--- src/rtl/tt_um_accelshark_psg_i2s_tx_pkg.sv ---
// Shared widths, slot constants and the stereo
// sample bundle for the PSG I2S transmitter.
package tt_um_accelshark_psg_i2s_tx_pkg;

  localparam int PSG_SAMPLE_W       = 16;
  localparam int PSG_I2S_FRAME_BITS = 32;
  localparam int PSG_I2S_SLOT_W     = $clog2(PSG_I2S_FRAME_BITS);

  localparam logic [PSG_I2S_SLOT_W-1:0] SLOT_L_MSB = 5'd1;
  localparam logic [PSG_I2S_SLOT_W-1:0] SLOT_R_MSB = 5'd17;

  typedef struct packed {
    logic signed [PSG_SAMPLE_W-1:0] l;
    logic signed [PSG_SAMPLE_W-1:0] r;
  } psg_pair_t;

endpackage

--- src/rtl/tt_um_accelshark_psg_bclk_gen.sv ---
// BCLK divider: registered bit clock plus a one-clk
// fall event on the divider wrap.
module tt_um_accelshark_psg_bclk_gen #(
  parameter int unsigned BCLK_DIV = 8
) (
  input  logic clk,
  input  logic rst,
  input  logic ena,
  output logic bclk,
  output logic fall_evt
);

  localparam int W = (BCLK_DIV > 2) ? $clog2(BCLK_DIV) : 1;
  localparam logic [W-1:0] LAST = W'(BCLK_DIV - 1);
  localparam logic [W-1:0] HALF = W'(BCLK_DIV / 2);

  logic [W-1:0] div_cnt;
  logic [W-1:0] div_nxt;

  assign div_nxt  = (div_cnt == LAST) ? '0 : div_cnt + W'(1);
  assign fall_evt = ena && !rst && (div_cnt == LAST);

  always_ff @(posedge clk) begin
    if (rst || !ena) begin
      div_cnt <= '0;
      bclk    <= 1'b0;
    end else begin
      div_cnt <= div_nxt;
      bclk    <= (div_nxt >= HALF);
    end
  end

endmodule

--- src/rtl/tt_um_accelshark_psg_i2s_tx.sv ---
// I2S transmitter: captures one stereo pair per frame
// and shifts it out MSB first, one BCLK after LRCLK.
module tt_um_accelshark_psg_i2s_tx
  import tt_um_accelshark_psg_i2s_tx_pkg::*;
#(
  parameter int unsigned BCLK_DIV = 8
) (
  input  logic        clk,
  input  logic        rst,
  input  logic        ena,
  input  logic [15:0] mix_l,
  input  logic [15:0] mix_r,
  output logic        i2s_bclk,
  output logic        i2s_lrclk,
  output logic        i2s_sdata,
  output logic        sample_strobe
);

  logic                      fall_evt;
  logic [PSG_I2S_SLOT_W-1:0] bit_cnt;
  logic [PSG_I2S_SLOT_W-1:0] bit_nxt;
  logic [31:0]               sh;
  psg_pair_t                 pair;

  tt_um_accelshark_psg_bclk_gen #(
    .BCLK_DIV(BCLK_DIV)
  ) u_bclk (
    .clk     (clk),
    .rst     (rst),
    .ena     (ena),
    .bclk    (i2s_bclk),
    .fall_evt(fall_evt)
  );

  assign pair    = '{l: mix_l, r: mix_r};
  assign bit_nxt = bit_cnt + 5'd1;

  // Slot 0 carries the previous R LSB, so capture and
  // the last shift-out happen on the same fall event.
  always_ff @(posedge clk) begin
    if (rst || !ena) begin
      bit_cnt       <= 5'd31;
      sh            <= '0;
      i2s_lrclk     <= 1'b0;
      i2s_sdata     <= 1'b0;
      sample_strobe <= 1'b0;
    end else begin
      sample_strobe <= 1'b0;
      if (fall_evt) begin
        bit_cnt   <= bit_nxt;
        i2s_lrclk <= bit_nxt[PSG_I2S_SLOT_W-1];
        i2s_sdata <= sh[31];
        if (bit_nxt == '0) begin
          sh            <= pair;
          sample_strobe <= 1'b1;
        end else begin
          sh <= {sh[30:0], 1'b0};
        end
      end
    end
  end

endmodule

--- config.mk ---
export PLATFORM = ihp-sg13g2
export DESIGN_NAME = tt_um_accelshark_psg_i2s_tx
export DESIGN_NICKNAME = d
export VERILOG_FILES = /design/src/rtl/tt_um_accelshark_psg_i2s_tx_pkg.sv /design/src/rtl/tt_um_accelshark_psg_bclk_gen.sv /design/src/rtl/tt_um_accelshark_psg_i2s_tx.sv
export SDC_FILE = /design/constraint.sdc
export NUM_CORES = 1
export LEC_CHECK = 0
export BUFFER_PORTS_ARGS = -buffer_cell sg13g2_buf_2
export CAP_MARGIN = 20
export CORE_UTILIZATION = 50
export CTS_BUF_LIST = sg13g2_buf_2
export DETAILED_ROUTE_END_ITERATION = 6
export PLACE_DENSITY = 0.83
export RECOVER_POWER = 100
export SYNTH_ARGS = -nofsm -noshare
export SYNTH_HDL_FRONTEND = slang
export SYNTH_SLANG_ARGS = --single-unit
--- constraint.sdc ---
create_clock -name clk -period 1 [get_ports clk]
set_clock_uncertainty 0.05 [all_clocks]
set_input_delay 0.2 -clock clk [delete_from_list [all_inputs] [get_ports clk]]
set_output_delay 0.2 -clock clk [all_outputs]
set_load 0.1 [all_outputs]
==> flow_metrics.env, run 1 <==
export IMPL_outcome="finished, final reports clean"
export IMPL_post_dp_hpwl_mm=6.11
export IMPL_die_area_um2=16400
export IMPL_grt_pass1_vias=2130
export IMPL_cp_end_kind="flop"
export IMPL_cts_sinks=43
export IMPL_nFillCells=462
export IMPL_initial_utilization_pct=51.7
export IMPL_worst_r2r_path_depth=4
export IMPL_synth_cells=266
export IMPL_worst_ep_required_time_ns=1.06
export IMPL_yosysTopAreaCell="dfrbpq_1"
export IMPL_power_density_nw_per_um2=572
export IMPL_grt_antenna_before_repair=0
export IMPL_route_detailed_drc=0
export IMPL_tap_cells=0
export IMPL_finalPower_uw=3030
export IMPL_worstMarginPinSlew_ns=0.223
export IMPL_rows=24
export IMPL_antenna_cells=0
export IMPL_synthTopCellsByArea="dfrbpq_1, a21oi_1, o21ai_1"
export IMPL_avgSynthCellArea_um2=16.3
export IMPL_rsz0062_at_grt="true"
export IMPL_drive_above_1_share_pct=23.3
export IMPL_globalplace_congestion=0.469
export IMPL_max_stage_delay_ns=0.29
export IMPL_gr_total_overflow=0
export IMPL_grt_start_max_net_pins=9
export IMPL_worstPathCellList="and4_2 -> buf_8 -> a21oi_1 -> a21oi_1"
export IMPL_groute_usage_overall_pct=7.06
export IMPL_crit_reg2reg_launch="bit_cnt[2]$_SDFFE_PP1P_"
export IMPL_clk_latency_ns=0.25
export IMPL_drv_cap=0
export IMPL_grt_pass1_wl_mm=12.8
export IMPL_r2r_end="sh[12]$_SDFFE_PP0P_"
export IMPL_nNetsFinal=416
export IMPL_r2r_slack_ns=0.007
export IMPL_syn2layout_area_growth_pct=22.1
export IMPL_max_slew_margin_pct=91.1
export IMPL_synth_top_cell_area_share_pct=48.5
export IMPL_drv_fanout=0
export IMPL_vias_per_cell=5.60
export IMPL_arrival_ns=1.06
export IMPL_wl_per_cell_um=21.0
export IMPL_crit_path_start_kind="flop"
export IMPL_synth_top_cells_by_count="a21oi_1, o21ai_1, dfrbpq_1, and2_1, buf_2"
export IMPL_root_buffer="buf_2"
export IMPL_ios=39
export IMPL_vias=2163
export IMPL_die_w_um=128
export IMPL_fin_crit_ns=0.993
export IMPL_maxSlewViolCount=0
export IMPL_crit_path_max_fanout=8
export IMPL_yosysSeqAreaShare_pct=48.5
export IMPL_min_from="ena"
export IMPL_ant_nets=0
export IMPL_cts_tree="built"
export IMPL_drt_iter0_drc=152
export IMPL_synth_distinct_cells=21
export IMPL_path_class="reg -> reg"
export IMPL_clk_pin_slew_ns=0.08
export IMPL_hold_path_class="in -> reg"
export IMPL_hold_violations=0
export IMPL_die_h_um=128
export IMPL_path_buf_inv=1
export IMPL_portBuffers=38
export IMPL_cts_buffers=9
export IMPL_crit_family="simple AND/OR/NAND/NOR gates"
export IMPL_min_to="sample_strobe$_SDFF_PP0_"
export IMPL_vdd_drop_max_mv=4.89
export IMPL_holdPathStages=3
export IMPL_clk_path_buf_depth=2
export IMPL_cp_slowest_cell="and4_2"
export IMPL_core_um2=8400
export IMPL_synth_most_common_cell="a21oi_1"
export IMPL_htreeDepth=3
export IMPL_synthFlopType="dfrbpq_1"
export IMPL_leakage_uw=0.219
export IMPL_fin_crit_sh_pct=99.3
export IMPL_syn_area_um2=4340
export IMPL_wl_mm=8.12
export IMPL_final_core_util_pct=63.1
export IMPL_first_pass_iters=4
export IMPL_setup_tns_ns=0
export IMPL_crit_top_cell="a21oi_1"
export IMPL_finalSetupViolCount=0
export IMPL_max_freq_ghz=1.01
export IMPL_yosys_register_bits=43
export IMPL_yosys_warnings=1
==> where the power goes <==
group	internal, uW	switching [uW]	total (uW)
clock	231	388	620
combinational	69.6	62.7	132
sequential	2280	2.49	2280
total	2580	454	3030
==> registers in the layout, indices dropped and copies added, names as in the netlist <==
signal          count
sh                 32
bit_cnt             5
u_bclk.div_cnt      3
i2s_lrclk           1
i2s_sdata           1
sample_strobe       1
==> per-layer routing <==
| layer | GRT usage [%] | vias to the layer above | routed length, um |
|---|---|---|---|
| Metal5 | 0 | - | 20 |
| Metal4 | 0.146 | 2 | 356 |
| Metal3 | 9.52 | 62 | 2980 |
| Metal2 | 19.9 | 943 | 4760 |
| Metal1 | - | 1156 | - |
==> worst max path at each step <==
stage,from,end,slack [ns],depth (start not counted)
global route,u_bclk.div_cnt[2]$_SDFF_PP0_,sh[12]$_SDFFE_PP0P_,-0.06,5
finish,bit_cnt[2]$_SDFFE_PP1P_,sh[12]$_SDFFE_PP0P_,0.007,4
floorplan,u_bclk.div_cnt[2]$_SDFF_PP0_,sh[0]$_SDFFE_PP0P_,-0.007,5
detailed placement,bit_cnt[3]$_SDFFE_PP1P_,sh[12]$_SDFFE_PP0P_,-0.02,4
CTS,bit_cnt[2]$_SDFFE_PP1P_,sh[0]$_SDFFE_PP0P_,-0.001,4
global placement,ena,sh[16]$_SDFFE_PP0P_,0.03,6
==> cell usage in the layout, fill, tap and decap left out, types with 8 or more instances in the layout <==
cell type,n
o21ai_1,67
dfrbpq_1,38
buf_2,64
tiehi,43
a21oi_1,68
and2_1,34
buf_8,9
buf_1,20
buf_4,8
==> worst register-to-register path, stage delays in order (launching register included) <==
cell	delay, ns
dfrbpq_2	0.22
and4_2	0.29
buf_8	0.12
a21oi_1	0.07
a21oi_1	0.11
==> per-stage QoR <==
| stage | hold WS (ns) | std cells | instance area, um^2 | setup slack [ns] |
|---|---|---|---|---|
| 3_5_place_dp | 0.241 | 360 | 4990 | -0.0226 |
| 6_report | 0.0945 | 386 | 5300 | 0.00704 |
| 5_1_grt | 0.0583 | 386 | 5300 | -0.0598 |
| 4_1_cts | 0.0708 | 380 | 5170 | -0.00128 |
| 3_3_place_gp | 0.232 | 360 | 4990 | 0.0302 |
| 2_1_floorplan | 0.223 | 308 | 4680 | -0.00669 |
==> cells by family (layout without fill, tap and decap cells) <==
| kind of cell | count (synthesis) | in the layout | synth area share [%] |
|---|---|---|---|
| flip-flops | 43 | 43 | 48.5 |
| other | 1 | 43 | 0.167 |
| XOR/XNOR | 4 | 4 | 1.34 |
| buffers and inverters | 29 | 107 | 10.5 |
| AND/OR/NAND/NOR | 54 | 54 | 11.3 |
| AO/OA/AOI/OAI | 135 | 135 | 28.2 |
==> area by class of cell <==
| type | count | area (um^2) | share of cell area [%] |
|---|---|---|---|
| Clock buffer | 11 | 99.8 | 1.88 |
| Clock inverter | 5 | 27.2 | 0.513 |
| Inverter | 1 | 7.26 | 0.137 |
| Multi-Input combinational cell | 193 | 1790 | 33.7 |
| Sequential cell | 43 | 2120 | 39.9 |
| Tie cell | 43 | 312 | 5.88 |
| Timing Repair Buffer | 90 | 954 | 18.0 |
==> timing repair <==
action                                  4_1_cts  5_1_grt
setup buffers                                 4        6
gates resized for setup                       5       23
endpoints found under the setup margin       14       38
hold buffers                                  0        0
pin swaps                                     1       13
No activity file was read; power rests on OpenSTA's default activity.
==> inputs of run 2 (changes only) <==
- ABC_AREA: unset -> 1
- CAP_MARGIN: 20 -> 0
==> run 2 against run 1 <==
Against the previous run:
- the flow now finishes with violations (negative setup slack)
- wire length shrank 2.5%
- first-iteration DRC count shrank 2.0%
- combinational power grew 33%
- die area shrank 2.6%
- critical path depth grew 5
- clock power grew 1%
- setup slack lost 0.068 ns
- synthesized area shrank 3.6%
- hold slack lost 0.0099 ns
- sequential cell count is the same
- sequential power is essentially flat
- cell area grew 4.5%
==> flow_metrics.env, run 2 <==
export IMPL_die_w_um=126
export IMPL_fin_crit_ns=1.06
export IMPL_vdd_drop_max_mv=10.7
export IMPL_setup_ws_ns=-0.0606
export IMPL_synth_compound_area_share_pct=2.64
export IMPL_synthSimpleGateAreaFrac_pct=41.0
export IMPL_setup_tns_ns=-1.03
export IMPL_fin_area_um2=5540
export IMPL_drv_cap=0
export IMPL_clk_latency_ns=0.26
export IMPL_syn2layout_area_growth_pct=32.4
export IMPL_cp_slowest_cell="dfrbpq_2"
export IMPL_min_from="mix_r[13]"
export IMPL_top_regs="sh: 32 flops, bit_cnt: 5 flops, u_bclk.div_cnt: 3 flops"
export IMPL_min_to="sh[13]$_SDFFE_PP0P_"
export IMPL_power_density_nw_per_um2=558
export IMPL_rsz0062_at_grt="true"
export IMPL_worstMarginPinSlew_ns=0.214
export IMPL_post_dp_hpwl_mm=5.91
export IMPL_synth_comb_area_leader="simple AND/OR/NAND/NOR gates"
export IMPL_syn_area_um2=4190
export IMPL_grt_antenna_before_repair=0
export IMPL_largest_reg_flops=32
export IMPL_crit_path_start_kind="flop"
export IMPL_crit_reg2reg_launch="bit_cnt[0]$_SDFFE_PP1P_"
export IMPL_yosysTopAreaCell="dfrbpq_1"
export IMPL_top_register="sh"
export IMPL_layout_commonest_cell="nand2_1"
export IMPL_maxSlewViolCount=0
export IMPL_yosys_register_bits=43
export IMPL_synth_cells=286
export IMPL_drt_iter0_drc=149
export IMPL_dr_wl_metal3_mm=3.31
export IMPL_ant_nets=0
export IMPL_vias=2065
export IMPL_route_detailed_drc=0
export IMPL_tap_cells=0
export IMPL_synth_top_cell_area_share_pct=50.3
export IMPL_path_buf_inv=2
export IMPL_finalSetupViolCount=28
export IMPL_wl_metal4_um=268
export IMPL_cts_tree="built"
export IMPL_leakage_uw=0.180
export IMPL_crit_path_max_fanout=8
export IMPL_fin_crit_sh_pct=106
export IMPL_vias_per_cell=4.84
export IMPL_crit_family="simple AND/OR/NAND/NOR gates"
export IMPL_max_slew_margin_pct=91.5
export IMPL_hold_path_class="in -> reg"
export IMPL_grt_pass1_vias=2167
export IMPL_worst_r2r_path_depth=9
export IMPL_root_buffer="buf_2"
export IMPL_portBuffers=38
export IMPL_die_h_um=126
export IMPL_final_cell_mix="nand2_1, buf_2, nor2b_1"
export IMPL_path_class="reg -> reg"
export IMPL_groute_usage_overall_pct=7.23
export IMPL_hold_buffers=0
export IMPL_ios=39
export IMPL_drt_metal2_wl_mm=4.34
export IMPL_gr_total_overflow=0
export IMPL_avgSynthCellArea_um2=14.6
export IMPL_grt_start_max_net_pins=9
export IMPL_synth_area_mux_share_pct=0
export IMPL_path_depth=9
export IMPL_r2r_end="sh[28]$_SDFFE_PP0P_"
export IMPL_wl_mm=7.92
export IMPL_arrival_ns=1.14
export IMPL_outcome="finished, violations left"
export IMPL_die_area_um2=16000
export IMPL_synthTopCellsByArea="dfrbpq_1, nand2_1, nor2b_1"
export IMPL_yosysSeqAreaShare_pct=50.3
export IMPL_clk_path_buf_depth=2
export IMPL_place_ws_ns=-0.150
export IMPL_worst_ep_required_time_ns=1.08
export IMPL_cp_end_kind="flop"
export IMPL_cts_buffers=9
export IMPL_synth_top_cells_by_count="nand2_1, nor2b_1, dfrbpq_1, nand3_1"
export IMPL_first_pass_iters=4
export IMPL_max_stage_delay_ns=0.21
export IMPL_initial_utilization_pct=52.8
export IMPL_grt_pass1_wl_mm=12.8
export IMPL_crit_top_cell="nand2_2"
export IMPL_synthXorXnorAreaFrac_pct=0
export IMPL_htreeDepth=3
export IMPL_antenna_cells=0
export IMPL_routed_top_layer="Metal4"
export IMPL_globalplace_congestion=0.497
export IMPL_holdPathStages=3
export IMPL_r2r_slack_ns=-0.06
export IMPL_hold_violations=0
export IMPL_synth_distinct_cells=19
export IMPL_finalPower_uw=3090
export IMPL_wl_per_cell_um=18.5
export IMPL_synth_most_common_cell="nand2_1"
export IMPL_max_freq_ghz=0.943
export IMPL_synthFlopType="dfrbpq_1"
export IMPL_drive_above_1_share_pct=26.9
export IMPL_core_um2=7930
export IMPL_worstPathCellList="nand2_2 -> nor2_2 -> nand2_2 -> nor2_2 -> buf_2 -> buf_8 -> nand2_2 -> nor2b_1 -> nor2b_1"
export IMPL_rows=23
export IMPL_nNetsFinal=457
export IMPL_yosys_warnings=1
export IMPL_violations="negative setup slack"
export IMPL_drv_fanout=0
export IMPL_clk_pin_slew_ns=0.07
export IMPL_place_area_um2=5060
export IMPL_cts_sinks=43
export IMPL_fin_hold_ws_ns=0.0847
==> run 2: changes by cell type after synthesis, sizes merged, moves of 6 or more <==
cell and change:
nand2 +98, a21oi -64, o21ai -60, nor2b +59
and2 -34, nand3 +29, buf -14, inv +7
nor2 +6
==> run 2: kinds of logic after synthesis <==
group | after synthesis
other | 1
AOI/OAI and AO/OA | 12
and+or+nand+nor | 208
buffers and inverters | 22
DFF | 43
==> run 2: area by class of cell <==
type	count	area [um^2]
Clock buffer	11	99.8
Tie cell	43	312
Clock inverter	5	27.2
Sequential cell	43	2120
Timing Repair Buffer	97	1020
Multi-Input combinational cell	220	1910
Fill cell	399	2390
Inverter	8	45.4
==> run 2: metrics by stage <==
step,instances,utilization (%)
5_1_grt,427,69.9
6_report,427,69.9
4_1_cts,425,69.0
3_3_place_gp,399,63.8
3_5_place_dp,399,63.8
2_1_floorplan,328,-
==> run 2: what timing repair did <==
action                                  CTS  global route
pin swaps                                 6             4
endpoints found under the setup margin   33            37
setup buffers                            11             2
gates resized for setup                  36            15
==> run 2: how the worst max path moves through the flow <==
stage / startpoint / endpoint / slack [ns]
global placement: rst / sh[20]$_SDFFE_PP0P_ / -0.13
floorplan: u_bclk.div_cnt[2]$_SDFF_PP0_ / sh[23]$_SDFFE_PP0P_ / -0.20
finish: bit_cnt[0]$_SDFFE_PP1P_ / sh[28]$_SDFFE_PP0P_ / -0.06
global route: u_bclk.div_cnt[1]$_SDFF_PP0_ / sh[17]$_SDFFE_PP0P_ / -0.17
detailed placement: rst / sh[9]$_SDFFE_PP0P_ / -0.15
CTS: u_bclk.div_cnt[1]$_SDFF_PP0_ / sh[8]$_SDFFE_PP0P_ / -0.06
==> run 2: power by group <==
part / internal (uW) / total (uW) / switching, uW
combinational: 91.4 / 176 / 84.4
sequential: 2280 / 2290 / 3.11
clock: 231 / 627 / 395
==> run 2: worst reg2reg max path, stage by stage (launching register included) <==
cell and delay [ns]:
dfrbpq_2 0.21, nand2_2 0.08, nor2_2 0.08, nand2_2 0.07, nor2_2 0.09, buf_2 0.10
buf_8 0.09, nand2_2 0.04, nor2b_1 0.07, nor2b_1 0.06
==> run 2: per-layer routing <==
layer / vias up / global-route usage [%]
Metal1: 1163 / -
Metal2: 852 / 18.6
Metal3: 50 / 11.1
Metal4: 0 / 0.148
Metal5: - / 0
==> inputs of run 3 (changes only) <==
- clock period: 1 -> 1.2 ns (I/O delays scaled with it)
==> run 3 against run 2 <==
Against the previous run:
- the run now ends clean
- sequential power decreased by 17%
- power shrank 18%
- setup slack improved by 0.14 ns
- wire length decreased by 5.7%
- via count fell by 3.7%
- die area did not move
- largest cell class unchanged
- critical endpoint is now sh[31]$_SDFFE_PP0P_
- combinational power fell by 30%
- utilization fell by 5.2 points
==> flow_metrics.env, run 3 (synthesis results as in run 2) <==
export IMPL_clk_latency_ns=0.26
export IMPL_antenna_cells=0
export IMPL_vdd_drop_max_mv=10.7
export IMPL_hold_violations=0
export IMPL_drv_cap=0
export IMPL_worstMarginPinSlew_ns=0.214
export IMPL_multiInputGateArea_um2=1830
export IMPL_leakage_uw=0.192
export IMPL_wl_mm=7.46
export IMPL_globalplace_congestion=0.493
export IMPL_groute_usage_overall_pct=6.70
export IMPL_die_area_um2=16000
export IMPL_nFillCells=450
export IMPL_grt_start_max_net_pins=9
export IMPL_cts_tree="built"
export IMPL_outcome="finished, final reports clean"
export IMPL_crit_path_start_kind="flop"
export IMPL_drive_above_1_share_pct=19.2
export IMPL_maxSlewViolCount=0
export IMPL_arrival_ns=1.21
export IMPL_holdPathStages=3
export IMPL_clk_path_buf_depth=2
export IMPL_cp_end_kind="flop"
export IMPL_seq_area_um2=2110
export IMPL_dr_wl_metal3_mm=3.14
export IMPL_drv_fanout=0
export IMPL_finalSetupViolCount=0
export IMPL_route_detailed_drc=0
export IMPL_root_buffer="buf_2"
export IMPL_cts_sinks=43
export IMPL_power_density_nw_per_um2=496
export IMPL_fin_hold_ws_ns=0.122
export IMPL_fin_crit_ns=1.12
export IMPL_syn2layout_area_growth_pct=22.6
export IMPL_fin_crit_sh_pct=93.2
export IMPL_max_slew_margin_pct=91.4
export IMPL_finalPower_uw=2540
export IMPL_rows=23
export IMPL_max_stage_delay_ns=0.22
export IMPL_portBuffers=38
export IMPL_die_w_um=126
export IMPL_ios=39
export IMPL_hold_path_class="in -> reg"
export IMPL_crit_reg2reg_launch="bit_cnt[1]$_SDFFE_PP1P_"
export IMPL_max_freq_ghz=0.895
export IMPL_cts_buffers=9
export IMPL_min_from="mix_r[0]"
export IMPL_first_pass_iters=4
export IMPL_grt_antenna_before_repair=0
export IMPL_wl_per_cell_um=18.4
export IMPL_routed_top_layer="Metal5"
export IMPL_wl_metal4_um=236
export IMPL_crit_path_max_fanout=8
export IMPL_clk_pin_slew_ns=0.07
export IMPL_vias=1989
export IMPL_vias_per_cell=4.90
export IMPL_tap_cells=0
export IMPL_initial_utilization_pct=52.8
export IMPL_grt_pass1_wl_mm=11.8
export IMPL_htreeDepth=3
export IMPL_final_cell_mix="nand2_1, nor2b_1, buf_2"
export IMPL_path_class="reg -> reg"
export IMPL_core_um2=7930
export IMPL_drt_metal2_wl_mm=4.07
export IMPL_post_dp_hpwl_mm=5.85
export IMPL_r2r_end="sh[31]$_SDFFE_PP0P_"
export IMPL_worst_r2r_path_depth=8
export IMPL_r2r_slack_ns=0.08
export IMPL_min_to="sh[0]$_SDFFE_PP0P_"
export IMPL_gr_total_overflow=0
export IMPL_worst_ep_required_time_ns=1.29
export IMPL_top_regs="sh: 32 flops, bit_cnt: 5 flops, u_bclk.div_cnt: 3 flops"
export IMPL_die_h_um=126
export IMPL_ant_nets=0
export IMPL_largest_reg_flops=32
export IMPL_layout_commonest_cell="nand2_1"
export IMPL_drt_iter0_drc=94
export IMPL_top_register="sh"
export IMPL_nNetsFinal=436
export IMPL_grt_pass1_vias=2026
export IMPL_cp_slowest_cell="dfrbpq_1"
export IMPL_worstPathCellList="nand2_2 -> nor2_2 -> nand2_2 -> nor2_2 -> buf_4 -> nand2_1 -> nor2b_1 -> nor2b_1"
run 3: power by group:
group          switching [uW]  internal, uW  total (uW)
Sequential               2.80          1900        1900
Combinational            62.2          60.3         123
Clock                     324           192         516
Total                     389          2150        2540
run 3: metal layers:
metal / up-vias / track usage, %
Metal5: - / 0
Metal4: 2 / 0.148
Metal3: 39 / 10.2
Metal2: 829 / 17.3
Metal1: 1119 / -
run 3: repair_timing:
| action | 4_1_cts | 5_1_grt |
|---|---|---|
| setup buffers | 0 | 3 |
| resized for setup | 0 | 7 |
| endpoints found under the setup margin | 0 | 21 |
| hold buffers | 0 | 0 |
run 3: layout make-up:
| class | count | area share, % |
|---|---|---|
| Multi-Input combinational cell | 220 | 35.7 |
| Inverter | 8 | 0.884 |
| Clock inverter | 5 | 0.530 |
| Tie cell | 43 | 6.08 |
| Timing Repair Buffer | 76 | 13.7 |
| Clock buffer | 11 | 1.94 |
| Sequential cell | 43 | 41.1 |
run 3: metrics by stage:
stage	util (%)	area, um^2	setup WS, ns	cells	TNS (ns)
finish	64.7	5130	0.0821	406	0
global route	64.7	5130	-0.0179	406	-0.0282
CTS	64.1	5080	0.0439	403	0
detailed placement	62.5	4960	-0.00708	387	-0.00708
global placement	62.5	4960	0.0319	387	0
floorplan	-	4520	-0.00217	328	-0.0108
run 3: how the worst max path moves through the flow:
stage / end / slack [ns] / startpoint
6_report: sh[31]$_SDFFE_PP0P_ / 0.08 / bit_cnt[1]$_SDFFE_PP1P_
3_5_place_dp: sh[17]$_SDFFE_PP0P_ / -0.007 / rst
4_1_cts: sh[17]$_SDFFE_PP0P_ / 0.04 / u_bclk.div_cnt[0]$_SDFF_PP0_
2_1_floorplan: sh[23]$_SDFFE_PP0P_ / -0.002 / u_bclk.div_cnt[2]$_SDFF_PP0_
5_1_grt: sh[31]$_SDFFE_PP0P_ / -0.02 / bit_cnt[3]$_SDFFE_PP1P_
3_3_place_gp: sh[18]$_SDFFE_PP0P_ / 0.03 / rst
run 3: critical path: cells and delay by family, from the launching register on:
kind / cells / cell delay (ns)
simple gates: 7 / 0.58
buf+inv: 1 / 0.15
flops: 1 / 0.22
